Note: the PDK is modified. The flow below ran on ASAP7 with modified .lib files, in which the cells' delays, pin capacitances and power were randomly rescaled. The results are therefore not those of the original ASAP7. The other PDK files (.lef, .gds, wire RC) are unchanged.

==> config.mk <==
export PLATFORM = asap7
export DESIGN_NAME = boot_mem_arbiter_flat
export DESIGN_NICKNAME = d
export VERILOG_FILES = /design/src/rtl/boot_mem_arbiter_if.sv /design/src/rtl/boot_mem_arbiter.sv /design/src/flat_wrapper.sv
export SDC_FILE = /design/constraint.sdc
export NUM_CORES = 1
export LEC_CHECK = 0
export BC_NLDM_LIB_FILES = /design/modified/asap7sc7p5t_AO_RVT_FF_nldm_211120.lib /design/modified/asap7sc7p5t_INVBUF_RVT_FF_nldm_220122.lib /design/modified/asap7sc7p5t_OA_RVT_FF_nldm_211120.lib /design/modified/asap7sc7p5t_SIMPLE_RVT_FF_nldm_211120.lib /design/modified/asap7sc7p5t_SEQ_RVT_FF_nldm_220123.lib
export BUFFER_PORTS_ARGS = -buffer_cell BUFx2_ASAP7_75t_R
export CAP_MARGIN = 20
export CORE_MARGIN = 1
export CORE_UTILIZATION = 35
export CORNER = BC
export DETAILED_ROUTE_END_ITERATION = 10
export HOLD_SLACK_MARGIN = 15.0
export MAX_ROUTING_LAYER = M5
export SLEW_MARGIN = 15
export SYNTH_ARGS = -nofsm -noshare
export SYNTH_HDL_FRONTEND = slang
export SYNTH_SLANG_ARGS = --single-unit
==> constraint.sdc <==
# times in ps, capacitances in fF
create_clock -name clk -period 250 [get_ports clk]
set_input_delay 50 -clock clk [delete_from_list [all_inputs] [get_ports clk]]
set_output_delay 50 -clock clk [all_outputs]
set_load 10 [all_outputs]
==> src/rtl/boot_mem_arbiter_if.sv <==
// Bundle between the boot loader/arbiter, the UART receiver, the pipeline and the memory.
// Latency: none, wires only.
// Backpressure: none; rx_valid is a strobe and every strobed byte must be taken.
// Ports:
//   rx_data/rx_valid             : byte stream from the UART receiver
//   cpu_wren/wmask/wdata/addr    : pipeline memory request
//   cpu_rstn                     : pipeline reset, released once the image is loaded
//   mem_wren/wmask/wdata/addr    : muxed memory port
//   busy/err                     : loader status
interface boot_mem_arbiter_if #(
  parameter int ADDR_WIDTH = 11
);
  logic [7:0]            rx_data;
  logic                  rx_valid;
  logic                  cpu_wren;
  logic [3:0]            cpu_wmask;
  logic [31:0]           cpu_wdata;
  logic [ADDR_WIDTH-1:0] cpu_addr;
  logic                  cpu_rstn;
  logic                  mem_wren;
  logic [3:0]            mem_wmask;
  logic [31:0]           mem_wdata;
  logic [ADDR_WIDTH-1:0] mem_addr;
  logic                  busy;
  logic                  err;

  // Environment side: UART, pipeline and memory as seen from outside the arbiter.
  modport master (
    output rx_data, rx_valid, cpu_wren, cpu_wmask, cpu_wdata, cpu_addr,
    input  cpu_rstn, mem_wren, mem_wmask, mem_wdata, mem_addr, busy, err
  );

  // Arbiter side.
  modport slave (
    input  rx_data, rx_valid, cpu_wren, cpu_wmask, cpu_wdata, cpu_addr,
    output cpu_rstn, mem_wren, mem_wmask, mem_wdata, mem_addr, busy, err
  );
endinterface

==> src/rtl/boot_mem_arbiter.sv <==
// UART boot loader that writes an image into instruction memory, then hands the port to the pipeline.
// Latency: 4th byte of a word at edge N -> memory write in cycle N..N+1; RUN passthrough is combinational.
// Backpressure: none; a byte may arrive every cycle and is always accepted (ignored in RUN/ERROR).
// Ports: clk, rstn (synchronous, active-low), bus (slave modport of boot_mem_arbiter_if).
module boot_mem_arbiter #(
  parameter int         ADDR_WIDTH = 11,
  parameter logic [7:0] SYNC_BYTE  = 8'hB5
) (
  input logic               clk,
  input logic               rstn,
  boot_mem_arbiter_if.slave bus
);

  localparam int unsigned DEPTH = 2 ** ADDR_WIDTH;

  typedef enum logic [2:0] {
    S_SYNC, S_LEN_LO, S_LEN_HI, S_DATA, S_RUN, S_ERROR
  } state_t;

  state_t                state;
  logic [15:0]           count;
  // One bit wider than the address so a full-depth image count is representable.
  logic [ADDR_WIDTH:0]   word_idx;
  logic [1:0]            byte_idx;
  logic [23:0]           asm_word;
  logic                  wr_vld;
  logic [ADDR_WIDTH-1:0] wr_addr;
  logic [31:0]           wr_data;
  // Set for the one cycle before entering RUN: either the last word's write
  // cycle or the cycle after an empty-image length. Bytes are dropped meanwhile.
  logic                  finish_q;
  logic                  cpu_rstn_q;

  logic [15:0]           len_full;
  logic [ADDR_WIDTH:0]   word_nxt;

  assign len_full = {bus.rx_data, count[7:0]};
  assign word_nxt = word_idx + {{ADDR_WIDTH{1'b0}}, 1'b1};

  always_ff @(posedge clk) begin
    if (!rstn) begin
      state      <= S_SYNC;
      count      <= '0;
      word_idx   <= '0;
      byte_idx   <= '0;
      asm_word   <= '0;
      wr_vld     <= 1'b0;
      wr_addr    <= '0;
      wr_data    <= '0;
      finish_q   <= 1'b0;
      cpu_rstn_q <= 1'b0;
    end else begin
      wr_vld <= 1'b0;
      if (finish_q) begin
        finish_q   <= 1'b0;
        state      <= S_RUN;
        cpu_rstn_q <= 1'b1;
      end else if (bus.rx_valid) begin
        case (state)
          S_SYNC: begin
            if (bus.rx_data == SYNC_BYTE) state <= S_LEN_LO;
          end
          S_LEN_LO: begin
            count[7:0] <= bus.rx_data;
            state      <= S_LEN_HI;
          end
          S_LEN_HI: begin
            count[15:8] <= bus.rx_data;
            if (len_full == 16'd0) begin
              finish_q <= 1'b1;
            end else if (32'(len_full) > DEPTH) begin
              state <= S_ERROR;
            end else begin
              state    <= S_DATA;
              word_idx <= '0;
              byte_idx <= '0;
            end
          end
          S_DATA: begin
            byte_idx <= byte_idx + 2'd1;
            case (byte_idx)
              2'd0: asm_word[7:0]   <= bus.rx_data;
              2'd1: asm_word[15:8]  <= bus.rx_data;
              2'd2: asm_word[23:16] <= bus.rx_data;
              default: begin
                wr_vld   <= 1'b1;
                wr_data  <= {bus.rx_data, asm_word};
                wr_addr  <= word_idx[ADDR_WIDTH-1:0];
                word_idx <= word_nxt;
                if (32'(word_nxt) == 32'(count)) finish_q <= 1'b1;
              end
            endcase
          end
          default: ;
        endcase
      end
    end
  end

  // The pipeline only sees the port once the state register says RUN, so a
  // loader write and a pipeline access can never share a cycle.
  always_comb begin
    if (state == S_RUN) begin
      bus.mem_wren  = bus.cpu_wren;
      bus.mem_wmask = bus.cpu_wmask;
      bus.mem_wdata = bus.cpu_wdata;
      bus.mem_addr  = bus.cpu_addr;
    end else begin
      bus.mem_wren  = wr_vld;
      bus.mem_wmask = wr_vld ? 4'hF : 4'h0;
      bus.mem_wdata = wr_vld ? wr_data : 32'd0;
      bus.mem_addr  = wr_vld ? wr_addr : '0;
    end
  end

  assign bus.cpu_rstn = cpu_rstn_q;
  assign bus.busy     = (state == S_LEN_LO) || (state == S_LEN_HI) || (state == S_DATA);
  assign bus.err      = (state == S_ERROR);

endmodule

==> src/flat_wrapper.sv <==
// flat-port wrapper written by rule: the top's interface ports become plain ports
module boot_mem_arbiter_flat 
#(
  parameter int         ADDR_WIDTH = 11,
  parameter logic [7:0] SYNC_BYTE  = 8'hB5
)
  (clk, rstn, bus_rx_data, bus_rx_valid, bus_cpu_wren, bus_cpu_wmask, bus_cpu_wdata, bus_cpu_addr, bus_cpu_rstn, bus_mem_wren, bus_mem_wmask, bus_mem_wdata, bus_mem_addr, bus_busy, bus_err);
  boot_mem_arbiter_if #(.ADDR_WIDTH(ADDR_WIDTH)) bus_i ();
  input logic clk;
  input logic rstn;
  input wire logic [$bits(bus_i.rx_data)-1:0] bus_rx_data;
  input wire logic [$bits(bus_i.rx_valid)-1:0] bus_rx_valid;
  input wire logic [$bits(bus_i.cpu_wren)-1:0] bus_cpu_wren;
  input wire logic [$bits(bus_i.cpu_wmask)-1:0] bus_cpu_wmask;
  input wire logic [$bits(bus_i.cpu_wdata)-1:0] bus_cpu_wdata;
  input wire logic [$bits(bus_i.cpu_addr)-1:0] bus_cpu_addr;
  output wire logic [$bits(bus_i.cpu_rstn)-1:0] bus_cpu_rstn;
  output wire logic [$bits(bus_i.mem_wren)-1:0] bus_mem_wren;
  output wire logic [$bits(bus_i.mem_wmask)-1:0] bus_mem_wmask;
  output wire logic [$bits(bus_i.mem_wdata)-1:0] bus_mem_wdata;
  output wire logic [$bits(bus_i.mem_addr)-1:0] bus_mem_addr;
  output wire logic [$bits(bus_i.busy)-1:0] bus_busy;
  output wire logic [$bits(bus_i.err)-1:0] bus_err;
  assign bus_i.rx_data = bus_rx_data;
  assign bus_i.rx_valid = bus_rx_valid;
  assign bus_i.cpu_wren = bus_cpu_wren;
  assign bus_i.cpu_wmask = bus_cpu_wmask;
  assign bus_i.cpu_wdata = bus_cpu_wdata;
  assign bus_i.cpu_addr = bus_cpu_addr;
  assign bus_cpu_rstn = bus_i.cpu_rstn;
  assign bus_mem_wren = bus_i.mem_wren;
  assign bus_mem_wmask = bus_i.mem_wmask;
  assign bus_mem_wdata = bus_i.mem_wdata;
  assign bus_mem_addr = bus_i.mem_addr;
  assign bus_busy = bus_i.busy;
  assign bus_err = bus_i.err;
  boot_mem_arbiter #(.ADDR_WIDTH(ADDR_WIDTH), .SYNC_BYTE(SYNC_BYTE)) u_core (.clk(clk), .rstn(rstn), .bus(bus_i));
endmodule
==> asap7_excerpts/config.mk <==
# From asap7/config.mk (excerpt)
# A value set with ?= is a default, which the design's own settings replace.
export DONT_USE_CELLS          = *x1p*_ASAP7* *xp*_ASAP7*
export DONT_USE_CELLS          += SDF* ICG*
export PLACE_DENSITY ?= 0.60
export MIN_ROUTING_LAYER       ?= M2
export MIN_CLK_ROUTING_LAYER   ?= M4
export MAX_ROUTING_LAYER       ?= M7
==> asap7_excerpts/tech.lef <==
# From asap7/lef/asap7_tech_1x_201209.lef (excerpt)
LAYER M1
  TYPE ROUTING ;
  DIRECTION VERTICAL ;
  PITCH 0.036 ;
  WIDTH 0.018 ;
END M1
LAYER M2
  TYPE ROUTING ;
  DIRECTION HORIZONTAL ;
  WIDTH 0.018 ;
  PITCH 0.045 0.036 ;
END M2
LAYER M3
  TYPE ROUTING ;
  DIRECTION VERTICAL ;
  PITCH 0.036 ;
  WIDTH 0.018 ;
END M3
LAYER M4
  TYPE ROUTING ;
  DIRECTION HORIZONTAL ;
  PITCH 0.048 ;
  WIDTH 0.024 ;
END M4
LAYER M5
  TYPE ROUTING ;
  DIRECTION VERTICAL ;
  PITCH 0.048 ;
  WIDTH 0.024 ;
END M5
LAYER M6
  TYPE ROUTING ;
  DIRECTION HORIZONTAL ;
  PITCH 0.064 ;
  WIDTH 0.032 ;
END M6
LAYER M7
  TYPE ROUTING ;
  DIRECTION VERTICAL ;
  PITCH 0.064 ;
  WIDTH 0.032 ;
  TYPE ROUTING ;
  DIRECTION VERTICAL ;
END M7
# From asap7/lef/asap7sc7p5t_28_R_1x_220121a.lef (excerpt)
SITE asap7sc7p5t
  CLASS CORE ;
  SIZE 0.054 BY 0.270 ;
END asap7sc7p5t
==> asap7_excerpts/setRC.tcl <==
# From asap7/setRC.tcl (excerpt)
# kohm/um and fF/um, for estimates until the routed wires are extracted.
set_layer_rc -layer M2 -resistance 4.62311E-02 -capacitance 1.84542E-01
set_layer_rc -layer M3 -resistance 3.63251E-02 -capacitance 1.53955E-01
set_layer_rc -layer M4 -resistance 2.03083E-02 -capacitance 1.89434E-01
set_layer_rc -layer M5 -resistance 1.93005E-02 -capacitance 1.71593E-01
set_layer_rc -layer M6 -resistance 1.18619E-02 -capacitance 1.76146E-01
set_layer_rc -layer M7 -resistance 1.25311E-02 -capacitance 1.47030E-01
set_wire_rc -signal -resistance 3.23151E-02 -capacitance 1.73323E-01
set_wire_rc -clock -resistance 5.13971E-02 -capacitance 1.44549E-01
==> asap7_excerpts/modified/cells.lib <==
/* modified .lib: these are not the original PDK's values */
/* Excerpt of the modified library that the flow read. It holds, for a selection of cell families,
   the type with the most total area after synthesis of the first run. It also covers part of the
   worst setup path after synthesis of the first run. Some of that path's arcs have their delay
   table, with only the index points near the path's slews and loads. The other tables are samples,
   cut to their first index points. Units and nominal conditions, the same in each file, are given
   once. Other cells, attributes and tables are omitted. */
/* /design/modified/asap7sc7p5t_AO_RVT_FF_nldm_211120.lib (modified) */
library (asap7sc7p5t_AO_RVT_FF_nldm_211120) {
  delay_model : table_lookup;
  capacitive_load_unit (1,ff);
  leakage_power_unit : "1pW";
  time_unit : "1ps";
  voltage_unit : "1V";
  input_threshold_pct_fall : 50;
  input_threshold_pct_rise : 50;
  nom_voltage : 0.77;
  output_threshold_pct_fall : 50;
  output_threshold_pct_rise : 50;
  slew_lower_threshold_pct_fall : 10;
  slew_lower_threshold_pct_rise : 10;
  slew_upper_threshold_pct_fall : 90;
  slew_upper_threshold_pct_rise : 90;
  lu_table_template (delay_template_7x7_x1) {
    variable_1 : input_net_transition;
    variable_2 : total_output_net_capacitance;
  }
  cell (AO21x1_ASAP7_75t_R) {
    area : 0.08748;
    leakage_power () {
      value : 65.6121;
    }
    pin (Y) {
      direction : output;
      function : "(A1 * A2) + (B)";
      max_capacitance : 46.08;
      timing () {
        related_pin : "A1";
        timing_sense : positive_unate;
        timing_type : combinational;
        cell_rise (delay_template_7x7_x1) {
          index_1 ("5, 10, 20");
          index_2 ("0.72, 1.44, 2.88");
          values ( \
            "10.3366, 12.2435, 15.659", \
            "11.0726, 12.9826, 16.3936", \
            "12.2912, 14.2362, 17.6834" \
          );
        }
      }
    }
    pin (A1) {
      direction : input;
      capacitance : 0.601408;
    }
    pin (A2) {
      direction : input;
      capacitance : 0.615148;
    }
    pin (B) {
      direction : input;
      capacitance : 0.615429;
    }
  }
}
/* /design/modified/asap7sc7p5t_INVBUF_RVT_FF_nldm_220122.lib (modified) */
library (asap7sc7p5t_INVBUF_RVT_FF_nldm_211120) {
  lu_table_template (delay_template_7x7_x1) {
    variable_1 : input_net_transition;
    variable_2 : total_output_net_capacitance;
  }
  power_lut_template (power_template_7x7_x1) {
    variable_1 : input_transition_time;
    variable_2 : total_output_net_capacitance;
  }
  cell (BUFx2_ASAP7_75t_R) {
    area : 0.0729;
    leakage_power () {
      value : 46.9684;
    }
    pin (Y) {
      direction : output;
      function : "A";
      max_capacitance : 92.16;
      internal_power () {
        related_pin : "A";
        rise_power (power_template_7x7_x1) {
          index_1 ("5, 10, 20");
          index_2 ("1.44, 2.88, 5.76");
          values ( \
            "0.310924, 0.325113, 0.340173", \
            "0.301617, 0.313972, 0.328309", \
            "0.293715, 0.302347, 0.310027" \
          );
        }
      }
    }
    pin (A) {
      direction : input;
      capacitance : 0.450093;
    }
  }
  cell (BUFx3_ASAP7_75t_R) {
    area : 0.08748;
    pin (Y) {
      direction : output;
      function : "A";
      max_capacitance : 92.16;
      timing () {
        related_pin : "A";
        timing_sense : positive_unate;
        timing_type : combinational;
        cell_fall (delay_template_7x7_x1) {
          index_1 ("10, 20, 40");
          index_2 ("5.76, 11.52, 23.04");
          values ( \
            "20.2836, 25.6592, 35.8399", \
            "23.7395, 29.1294, 39.3019", \
            "29.152, 34.648, 44.8688" \
          );
        }
      }
    }
    pin (A) {
      direction : input;
      capacitance : 0.54094;
    }
  }
  cell (INVx1_ASAP7_75t_R) {
    area : 0.04374;
    leakage_power () {
      value : 20.5482;
    }
    pin (Y) {
      direction : output;
      function : "!A";
      max_capacitance : 46.08;
      timing () {
        related_pin : "A";
        timing_sense : negative_unate;
        timing_type : combinational;
        cell_rise (delay_template_7x7_x1) {
          index_1 ("5, 10, 20");
          index_2 ("0.72, 1.44");
          values ( \
            "5.66287, 7.81609", \
            "7.27438, 9.64965", \
            "9.55497, 12.7101" \
          );
        }
      }
    }
    pin (A) {
      direction : input;
      capacitance : 0.560647;
    }
  }
}
/* /design/modified/asap7sc7p5t_OA_RVT_FF_nldm_211120.lib (modified) */
library (asap7sc7p5t_OA_RVT_FF_nldm_211120) {
  lu_table_template (delay_template_7x7_x1) {
    variable_1 : input_net_transition;
    variable_2 : total_output_net_capacitance;
  }
  power_lut_template (power_template_7x7_x1) {
    variable_1 : input_transition_time;
    variable_2 : total_output_net_capacitance;
  }
  cell (OA211x2_ASAP7_75t_R) {
    area : 0.11664;
    leakage_power () {
      value : 62.6259;
    }
    pin (Y) {
      direction : output;
      function : "(A1 * B * C) + (A2 * B * C)";
      max_capacitance : 92.16;
      internal_power () {
        related_pin : "C";
        when : "(!A1 * A2 * B)";
        rise_power (power_template_7x7_x1) {
          index_1 ("5, 10");
          index_2 ("1.44, 2.88, 5.76");
          values ( \
            "0.302339, 0.310242, 0.322407", \
            "0.299535, 0.307171, 0.319441" \
          );
        }
      }
    }
    pin (A1) {
      direction : input;
      capacitance : 0.470814;
    }
    pin (A2) {
      direction : input;
      capacitance : 0.496265;
    }
    pin (B) {
      direction : input;
      capacitance : 0.380205;
    }
    pin (C) {
      direction : input;
      capacitance : 0.389117;
    }
  }
  cell (OA21x2_ASAP7_75t_R) {
    area : 0.10206;
    pin (Y) {
      direction : output;
      function : "(A1 * B) + (A2 * B)";
      max_capacitance : 92.16;
      timing () {
        related_pin : "A2";
        timing_sense : positive_unate;
        timing_type : combinational;
        cell_rise (delay_template_7x7_x1) {
          index_1 ("20, 40");
          index_2 ("5.76, 11.52");
          values ( \
            "27.2681, 35.5318", \
            "31.2869, 39.686" \
          );
        }
      }
    }
    pin (A1) {
      direction : input;
      capacitance : 0.537971;
    }
    pin (A2) {
      direction : input;
      capacitance : 0.564186;
    }
    pin (B) {
      direction : input;
      capacitance : 0.553599;
    }
  }
}
/* /design/modified/asap7sc7p5t_SIMPLE_RVT_FF_nldm_211120.lib (modified) */
library (asap7sc7p5t_SIMPLE_RVT_FF_nldm_250407) {
  lu_table_template (delay_template_7x7) {
    variable_1 : input_net_transition;
    variable_2 : total_output_net_capacitance;
  }
  cell (AND3x1_ASAP7_75t_R) {
    area : 0.08748;
    cell_leakage_power : 30.9515;
    leakage_power () {
      value : 30.9515;
    }
    pin (Y) {
      direction : output;
      function : "(A * B * C)";
      max_capacitance : 46.08;
      timing () {
        related_pin : "A";
        timing_sense : positive_unate;
        timing_type : combinational;
        cell_rise (delay_template_7x7) {
          index_1 ("5, 10, 20");
          index_2 ("0.72, 1.44");
          values ( \
            "19.8827, 23.1141", \
            "21.4677, 24.6812", \
            "24.6098, 27.8401" \
          );
        }
      }
    }
    pin (A) {
      direction : input;
      capacitance : 0.620656;
    }
    pin (B) {
      direction : input;
      capacitance : 0.581825;
    }
    pin (C) {
      direction : input;
      capacitance : 0.613146;
    }
  }
  cell (NAND2x1_ASAP7_75t_R) {
    area : 0.08748;
    cell_leakage_power : 67.9112;
    leakage_power () {
      value : 67.9112;
    }
    pin (Y) {
      direction : output;
      function : "(!A) + (!B)";
      max_capacitance : 46.08;
      timing () {
        related_pin : "A";
        timing_sense : negative_unate;
        timing_type : combinational;
        cell_rise (delay_template_7x7) {
          index_1 ("10, 20, 40");
          index_2 ("2.88, 5.76");
          values ( \
            "15.6333, 23.4608", \
            "19.1393, 26.9809", \
            "25.3773, 34.1598" \
          );
        }
      }
    }
    pin (A) {
      direction : input;
      capacitance : 0.906343;
    }
    pin (B) {
      direction : input;
      capacitance : 0.907662;
    }
  }
  cell (NOR2x1_ASAP7_75t_R) {
    area : 0.08748;
    cell_leakage_power : 33.4872;
    leakage_power () {
      value : 33.4872;
    }
    pin (Y) {
      direction : output;
      function : "(!A * !B)";
      max_capacitance : 46.08;
      timing () {
        related_pin : "A";
        timing_sense : negative_unate;
        timing_type : combinational;
        cell_rise (delay_template_7x7) {
          index_1 ("5, 10");
          index_2 ("0.72, 1.44, 2.88");
          values ( \
            "5.21697, 6.66946, 9.51034", \
            "6.15405, 7.6529, 10.508" \
          );
        }
      }
    }
    pin (A) {
      direction : input;
      capacitance : 1.08944;
    }
    pin (B) {
      direction : input;
      capacitance : 1.10419;
    }
  }
  cell (OR2x2_ASAP7_75t_R) {
    area : 0.08748;
    pin (Y) {
      direction : output;
      function : "(A) + (B)";
      max_capacitance : 92.16;
      timing () {
        related_pin : "B";
        timing_sense : positive_unate;
        timing_type : combinational;
        cell_rise (delay_template_7x7) {
          index_1 ("10, 20, 40, 80");
          index_2 ("1.44, 2.88");
          values ( \
            "10.5301, 12.172", \
            "12.4735, 14.1135", \
            "15.1782, 16.8625", \
            "18.7391, 20.5031" \
          );
        }
      }
    }
    pin (A) {
      direction : input;
      capacitance : 0.528189;
    }
    pin (B) {
      direction : input;
      capacitance : 0.526279;
    }
  }
  cell (OR3x1_ASAP7_75t_R) {
    area : 0.08748;
    cell_leakage_power : 54.605;
    leakage_power () {
      value : 54.605;
    }
    pin (Y) {
      direction : output;
      function : "(A) + (B) + (C)";
      max_capacitance : 46.08;
    }
    pin (A) {
      direction : input;
      capacitance : 0.601399;
    }
    pin (B) {
      direction : input;
      capacitance : 0.564132;
    }
    pin (C) {
      direction : input;
      capacitance : 0.594567;
    }
  }
  cell (XNOR2x2_ASAP7_75t_R) {
    area : 0.16038;
    cell_leakage_power : 101.881;
    leakage_power () {
      value : 101.881;
    }
    pin (Y) {
      direction : output;
      function : "(A * B) + (!A * !B)";
      max_capacitance : 92.16;
      timing () {
        related_pin : "A";
        timing_sense : non_unate;
        timing_type : combinational;
        cell_rise (delay_template_7x7) {
          index_1 ("5, 10, 20");
          index_2 ("1.44, 2.88, 5.76");
          values ( \
            "24.0529, 26.6831, 31.4053", \
            "25.3932, 28.0297, 32.747", \
            "27.739, 30.372, 35.1016" \
          );
        }
      }
    }
    pin (A) {
      direction : input;
      capacitance : 1.17964;
    }
    pin (B) {
      direction : input;
      capacitance : 1.10563;
    }
  }
}
/* /design/modified/asap7sc7p5t_SEQ_RVT_FF_nldm_220123.lib (modified) */
library (asap7sc7p5t_SEQ_RVT_FF_nldm_220123) {
  lu_table_template (delay_template_7x7) {
    variable_1 : input_net_transition;
    variable_2 : total_output_net_capacitance;
  }
  power_lut_template (passive_power_template_7x1) {
    variable_1 : input_transition_time;
  }
  cell (DFFHQNx1_ASAP7_75t_R) {
    area : 0.2916;
    leakage_power () {
      value : 76.856;
    }
    pin (QN) {
      direction : output;
      function : "IQN";
      max_capacitance : 46.08;
      timing () {
        related_pin : "CLK";
        timing_sense : non_unate;
        timing_type : rising_edge;
        cell_fall (delay_template_7x7) {
          index_1 ("5, 10");
          index_2 ("0.72, 1.44");
          values ( \
            "21.9103, 24.3365", \
            "22.9473, 25.3756" \
          );
        }
      }
    }
    pin (CLK) {
      direction : input;
      capacitance : 0.469809;
      internal_power () {
        when : "(!D * !QN)";
        fall_power (passive_power_template_7x1) {
          index_1 ("5, 10");
          values ( \
            "0.795632, 0.78921" \
          );
        }
      }
    }
    pin (D) {
      direction : input;
      capacitance : 0.559215;
    }
    ff (IQN,IQNN) {
      clocked_on : "CLK";
      next_state : "!D";
    }
  }
}
Results with the modified .lib:
; Use of the excerpt's cells after synthesis of the first run
[synth_cells_by_type]
columns = lib_cell, n, area_um2
row1 = DFFHQNx1, 103, 30.035
row2 = OA211x2, 89, 10.381
row3 = BUFx2, 127, 9.258
row4 = NAND2x1, 86, 7.523
row5 = OA21x2, 52, 5.307
row6 = XNOR2x2, 16, 2.566
row7 = INVx1, 50, 2.187
row8 = AO21x1, 24, 2.100
row9 = AND3x1, 13, 1.137
row10 = BUFx3, 12, 1.050
row11 = NOR2x1, 12, 1.050
row12 = OR3x1, 9, 0.787
row13 = OR2x2, 6, 0.525
row14 = other types (24), 112, 13.851
row15 = all cells, 711, 87.757

; Worst setup path after synthesis of the first run, arc by arc
; Ideal clock, no wire load.
[synth_launch]
path_kind = flip-flop to output port
launch_clock_arrival_ps = 0.0
[synth_arcs]
columns = lib_cell, arc, edges, input_slew_ps, load_fF, cell_delay_ps, out_arrival_ps
row1 = DFFHQNx1, CLK->QN, rise->fall, 0.0, 1.10, 22.2, 22.2
row2 = BUFx3, A->Y, fall->fall, 10.4, 7.34, 21.9, 44.0
row3 = NAND2x1, A->Y, fall->rise, 17.1, 3.38, 19.5, 63.5
row4 = OR2x2, B->Y, rise->rise, 27.0, 0.45, 12.3, 75.8
row5 = BUFx2, A->Y, rise->rise, 3.9, 2.25, 15.5, 91.3
row6 = BUFx2, A->Y, rise->rise, 11.1, 8.99, 28.5, 119.8
row7 = BUFx2, A->Y, rise->rise, 33.0, 5.64, 28.9, 148.7
row8 = OA21x2, A2->Y, rise->rise, 22.6, 10.00, 33.9, 182.6
[synth_path_end]
arrival_ps = 182.6
required_ps = 200.0
path_slack_ps = 17.4

Results with the modified .lib:
==> qor.log, run 1 <==
[route] final WL 1730 um
[global_routing] first-pass GRT wire length 2700 um
[sta] post-layout minimum cycle time 243 ps
[place] routability-driven placement congestion ratio 0.561
[clock_network] Hold Buf Count CTS 0
[sta] Max-Slew Margin vs Limit 0.709
[clock_network] clock insertion delay at the later pin of the skew report 55 ps
[logic_synthesis] synthesized area 87.8 um2
[logic_synthesis] post-synth net total 770
[die] die outline width 17.8 um
[sta] setup TNS 0 ps
[logic_synthesis] Simple-Gate Fraction of Synth Area 0.160
[place] placement-stage cell area 88.9 um2
[die] height of the chip 17.8 um
[die] starting utilization of the core area 0.355
[logic_synthesis] share of flip-flops with an asynchronous set or reset 0
[clock_network] H-tree lvl count 3
[clock_network] clock root buffer BUFx4
[cells_and_area] Antenna diodes 0
[global_routing] pin count of the biggest net entering global routing 51
[hold_path] worst hold path cell count 1
[route] Starting DRT DRC Count 196
[route] DR DRC count 0
[logic_synthesis] register bit total from synthesis 103
[clock_network] Max clock buf depth 2
[power] Leak Pwr 39.6 nW
[place] Final HPWL DP 1260 um
[setup_path] maximum fanout count along the critical path 23
[clock_network] CTS tree done
[logic_synthesis] mean post-synth cell area 0.123 um2
[cells_and_area] ratio of cells with drive above 1 in the final layout 0.471
[job] max-capacitance violation count 0
[logic_synthesis] arithmetic-cell share of the synthesized area counting full adders, half adders and majority gates 0
[clock_network] number of CTS-inserted buffers 9
[logic_synthesis] sequential cell area fraction in the yosys report 0.342
[setup_path] worst r2r path cells 7
[sta] clock skew 4.73 ps
[outcome] run status finished clean
[logic_synthesis] dominant combinational cell family by area after synthesis compound AO/OA/AOI/OAI gates
[sta] final hold slack 24.6 ps
[sta] Pins Over Slew Limit 0
[hold_path] type of the most critical hold path flip-flop to flip-flop
[setup_path] startpoint-to-endpoint class of the critical path flip-flop to output pin
[clock_network] clock transition time at the flip-flop clock pins of the worst setup and hold paths 23 ps
[setup_path] endpoint required time on the critical path 200 ps
[global_routing] total congestion overflow 0
[die] Boundary Pins 110
[cells_and_area] final design area excluding fillers 93.7 um2
[logic_synthesis] post-synthesis xor/xnor area fraction 0.0367
[cells_and_area] Synth-to-Final Area Change 6.73%
[die] Die Outline Area 318 um2
[setup_path] CP endpoint kind output pin
[place] total of buffers placed on input and output ports 109
[route] routed vias/inst 6.95
[power] power density normalized to cell area 12,300 nW/um2
[sta] Period Utilization, post-route 0.973
[logic_synthesis] number of unique standard cell types used by synthesis 37
[sta] RSZ-0062 raised after global routing yes
[sta] Max Freq 4110 MHz
[die] Floorplan Core Area 247 um2
[logic_synthesis] synthesis warning total 1
[logic_synthesis] Compound-Gate Fraction of Synth Area 0.298
[route] average routed wire per standard cell 2.09 um
[setup_path] Arrival @ worst endpoint 193 ps
[sta] final hold violation count 0
[global_routing] via count of the first global-routing pass 5,079
[setup_path] sort of element at the start of the critical path flip-flop
[global_routing] GRT Util Overall 0.0850
[logic_synthesis] predominant post-synthesis flop cell DFFHQNx1
[route] antenna viol nets, final 0
[sta] Slew @ Worst Pin 93.1 ps
[route] Pre-antenna DRT Iters 4
[logic_synthesis] instance count of the mapped netlist 711
[sta] Setup-failing EPs final 0
[power] worst ir drop on vdd 3650 uV
[clock_network] clock sink total 103
[cells_and_area] Nets 767
[route] number of vias in the routed layout 5,759
[die] count of standard-cell rows 58
[area by class of cell]
cell class	instances	area, um2
inverter	51	2.25
clock inverter	3	0.335
timing repair buffer	138	12.7
tap	116	3.38
multi-input combinational	405	43.6
sequential	103	30.1
clock buffer	13	1.34
fill	1203	153
[kinds of logic (layout without fill, tap and decap cells)]
| logic type | Yosys count | in the layout |
|---|---|---|
| AND/OR/NAND/NOR | 152 | 152 |
| XOR/XNOR | 20 | 20 |
| AO/OA/AOI/OAI | 233 | 233 |
| flip-flops | 103 | 103 |
| buffers and inverters | 203 | 205 |
[critical path, cell delays in order, from the launching register on]
cell and delay (ps):
DFFHQNx1 31, NAND2x2 13, OR2x6 15, BUFx12f 18, OAI21x1 13, OA21x2 16
BUFx6f 18
[routing by layer]
layer,up-vias,part of all wire,track usage,wire (um)
M7,-,0,-,0
M6,0,0,-,0
M5,0,0.036,0.0199,63
M4,70,0.064,0.0175,110
M3,253,0.42,0.110,736
M2,3115,0.47,0.176,821
M1,2321,-,-,-
[through the flow]
stage	cells	power (mW)	utilization	setup slack [ps]
6_report	829	1.15	0.379	6.74
5_1_grt	829	1.17	0.379	-0.457
4_1_cts	817	1.15	0.374	-0.369
3_5_place_dp	800	0.792	0.360	32.4
3_3_place_gp	800	0.792	0.360	34.2
2_1_floorplan	711	0.760	-	17.4
[final timing paths]
kind                    endpoint  slack, ps                start
max             bus_mem_addr[10]          7      u_core.state[1]
min          u_core.bus.cpu_rstn         25  u_core.bus.cpu_rstn
max reg2reg    u_core.wr_data[4]         34      u_core.state[0]
min reg2reg  u_core.bus.cpu_rstn         25  u_core.bus.cpu_rstn
[synth_stat cells (all sizes together) (2+ instances only)]
| library cell | instances | area (um2) |
|---|---|---|
| BUF | 152 | 12.1 |
| AND3 | 16 | 1.55 |
| OA21 | 52 | 5.31 |
| NOR2 | 12 | 1.05 |
| OR2 | 6 | 0.525 |
| OAI21 | 51 | 5.95 |
| AOI21 | 9 | 1.05 |
| XNOR2 | 17 | 2.74 |
| OR4 | 5 | 0.510 |
| NAND2 | 86 | 7.52 |
| AO21 | 24 | 2.10 |
| AND2 | 4 | 0.350 |
| AND4 | 8 | 0.816 |
| INV | 51 | 2.25 |
| XOR2 | 3 | 0.481 |
| AO32 | 3 | 0.350 |
| DFFHQN | 103 | 30.0 |
| AO31 | 2 | 0.467 |
| OA211 | 89 | 10.4 |
| AND5 | 2 | 0.408 |
| OR3 | 10 | 0.889 |
[flip-flops by register name, indices dropped and copies added (netlist names)]
name and cells:
u_core.asm_word 24, u_core.bus.cpu_rstn 1, u_core.byte_idx 2, u_core.count 16, u_core.finish_q 1, u_core.state 3
u_core.word_idx 12, u_core.wr_addr 11, u_core.wr_data 32, u_core.wr_vld 1
[power by group]
group          switching (mW)  internal, mW  leakage (nW)  total (mW)
logic                  0.0456        0.0486          30.2      0.0943
clock network           0.197         0.182         0.715       0.379
registers             0.00130         0.674          8.72       0.675
[what timing repair did]
| item | in CTS | in global routing |
|---|---|---|
| setup buffers | 1 | 12 |
| gates resized for setup | 72 | 7 |
| endpoints found under the setup margin | 45 | 43 |
| pin swaps | 0 | 2 |
[cell usage in the layout (no fill, tap or decap), types with 13 or more instances in the layout]
| master | instances |
|---|---|
| AND3x1 | 13 |
| AO21x1 | 24 |
| BUFx2 | 69 |
| BUFx3 | 43 |
| BUFx6f | 16 |
| DFFHQNx1 | 101 |
| INVx1 | 50 |
| NAND2x1 | 85 |
| OA211x2 | 89 |
| OA21x2 | 52 |
| OAI21x1 | 51 |
| XNOR2x2 | 16 |
(Power assumes the default switching activity.)
==> inputs of run 2 (changes only) <==
--- a/config.mk
+++ b/config.mk
@@ -8,6 +8,7 @@
 export BC_NLDM_LIB_FILES = /design/modified/asap7sc7p5t_AO_RVT_FF_nldm_211120.lib /design/modified/asap7sc7p5t_INVBUF_RVT_FF_nldm_220122.lib /design/modified/asap7sc7p5t_OA_RVT_FF_nldm_211120.lib /design/modified/asap7sc7p5t_SIMPLE_RVT_FF_nldm_211120.lib /design/modified/asap7sc7p5t_SEQ_RVT_FF_nldm_220123.lib
 export BUFFER_PORTS_ARGS = -buffer_cell BUFx2_ASAP7_75t_R
 export CAP_MARGIN = 20
+export CORE_ASPECT_RATIO = 1.1
 export CORE_MARGIN = 1
 export CORE_UTILIZATION = 35
 export CORNER = BC
Results with the modified .lib:
==> run 2 against run 1 <==
First-iteration DRC count up 11%. Setup slack worse by 1.3 ps. Combinational power is 4.1% higher. Via count up 1.7%. Sequential share of layout area decreased by 0.67 points. Global-route usage grew 0.31 points. Wire length up 4.8%. Sequential power barely moved. Clock skew is 0.19 ps lower. Total power increased by 0.96%. Die area is essentially flat.
==> qor.log, run 2 (same netlist as run 1, synthesis figures left out) <==
[outcome] run status finished clean
[sta] clock skew 4.54 ps
[clock_network] clock root buffer BUFx4
[sta] Pins Over Slew Limit 0
[sta] Setup-failing EPs final 0
[hold_path] type of the most critical hold path flip-flop to flip-flop
[clock_network] clock insertion delay at the later pin of the skew report 56 ps
[sta] final hold slack 25.1 ps
[sta] final hold violation count 0
[sta] RSZ-0062 raised after global routing no
[route] average routed wire per standard cell 2.18 um
[clock_network] Max clock buf depth 2
[cells_and_area] register name with the most flops u_core.wr_data
[global_routing] GRT Util Overall 0.0882
[route] number of vias in the routed layout 5,858
[setup_path] beginning of the worst register-to-register path u_core.state[2]
[clock_network] clock transition time at the flip-flop clock pins of the worst setup and hold paths 25 ps
[cells_and_area] final-layout fill cell count 1,164
[cells_and_area] Nets 766
[cells_and_area] ratio of cells with drive above 1 in the final layout 0.472
[die] Boundary Pins 110
[sta] Max-Slew Margin vs Limit 0.554
[global_routing] first-pass GRT wire length 2740 um
[clock_network] clock sink total 103
[global_routing] pin count of the biggest net entering global routing 72
[route] routed vias/inst 7.02
[sta] Slew @ Worst Pin 143 ps
[hold_path] startpoint of the lowest-slack hold path u_core.bus.cpu_rstn
[setup_path] maximum fanout count along the critical path 14
[power] Leak Pwr 40.7 nW
[die] count of standard-cell rows 61
[global_routing] total congestion overflow 0
[power] worst ir drop on vdd 3730 uV
[route] antenna viol nets, final 0
[clock_network] Hold Buf Count CTS 0
[setup_path] Critical Path Source u_core.wr_vld
[die] die outline width 17.1 um
[setup_path] CP endpoint kind output pin
[die] Floorplan Core Area 248 um2
[sta] Max Freq 4090 MHz
[cells_and_area] number of flip-flops in the largest register 32
[cells_and_area] final design area excluding fillers 95.7 um2
[place] routability-driven placement congestion ratio 0.568
[route] Starting DRT DRC Count 217
[die] Die Outline Area 318 um2
[cells_and_area] Regs by FF count u_core.wr_data: 32 flops, u_core.asm_word: 24 flops, u_core.count: 16 flops
[setup_path] startpoint-to-endpoint class of the critical path flip-flop to output pin
[global_routing] via count of the first global-routing pass 5,196
[place] Final HPWL DP 1250 um
[sta] setup TNS 0 ps
[die] starting utilization of the core area 0.354
[sta] post-layout minimum cycle time 245 ps
[setup_path] endpoint required time on the critical path 200 ps
[place] placement-stage cell area 89.2 um2
[route] final WL 1820 um
[place] number of instances in the placed design 808
[die] height of the chip 18.6 um
[cells_and_area] leading cell types in the layout, fill and taps excluded DFFHQNx1, OA211x2, NAND2x1, BUFx2, OA21x2
[clock_network] H-tree lvl count 3
[place] total of buffers placed on input and output ports 109
[clock_network] CTS tree done
[setup_path] sort of element at the start of the critical path flip-flop
[power] power density normalized to cell area 12,100 nW/um2
[cells_and_area] count of non-filler cells in the finished layout 834
[sta] Period Utilization, post-route 0.978
[job] max-capacitance violation count 0
[cells_and_area] Antenna diodes 0
[cells_and_area] Synth-to-Final Area Change 9.07%
[cells_and_area] leading cell type in the layout, fill and taps excluded DFFHQNx1
[route] Pre-antenna DRT Iters 4
[setup_path] Arrival @ worst endpoint 195 ps
[clock_network] number of CTS-inserted buffers 9
[route] DR DRC count 0
==> run 2: area by class of cell <==
cell class | count | area, um2 | area share
clock inverters | 5 | 1.69 | 0.0177
well taps | 122 | 3.56 | 0.0372
flip-flops and latches | 103 | 30.1 | 0.314
multi-input cells | 406 | 43.7 | 0.456
repair buffers | 136 | 13.4 | 0.140
clock buffers | 11 | 1.14 | 0.0119
inverters | 51 | 2.25 | 0.0235
==> run 2: power breakdown <==
part / switching (mW) / total [mW] / internal, mW
logic: 0.0467 / 0.0982 / 0.0515
registers: 0.00143 / 0.676 / 0.674
clock network: 0.218 / 0.385 / 0.167
total: 0.266 / 1.16 / 0.893
==> run 2: worst paths after layout <==
check        depth (start not counted)  slack (ps)                  end
max reg2reg                          7          24   u_core.wr_data[21]
max                                  4           5     bus_mem_wmask[3]
min                                  1          25  u_core.bus.cpu_rstn
min reg2reg                          1          25  u_core.bus.cpu_rstn
==> run 2: repair_timing <==
action                     CTS  global route
setup endpoints to repair   48            23
gates resized for setup     51            41
pin swaps                    0             1
setup buffers                3             0
gates cloned                 3             4
hold endpoints to repair     0             0
==> run 2: critical path: stages (launching register included) <==
cell and delay, ps:
DFFHQNx2 43, BUFx6f 24, NOR2x1 17, AO21x1 15
BUFx2 27
==> run 2: metrics by stage <==
| step | utilization | worst slack [ps] | total power [mW] |
|---|---|---|---|
| detailed placement | 0.360 | 29.3 | 0.794 |
| floorplan | - | 17.4 | 0.760 |
| global placement | 0.360 | 30.7 | 0.794 |
| global route | 0.386 | 0.151 | 1.19 |
| CTS | 0.379 | 1.82 | 1.16 |
| finish | 0.386 | 5.49 | 1.16 |
==> run 2: metal layers <==
layer  track usage  wire [um]
M2           0.164        772
M3           0.127        835
M5          0.0255         84
M4          0.0160        123
M6               -          0
M7               -          0
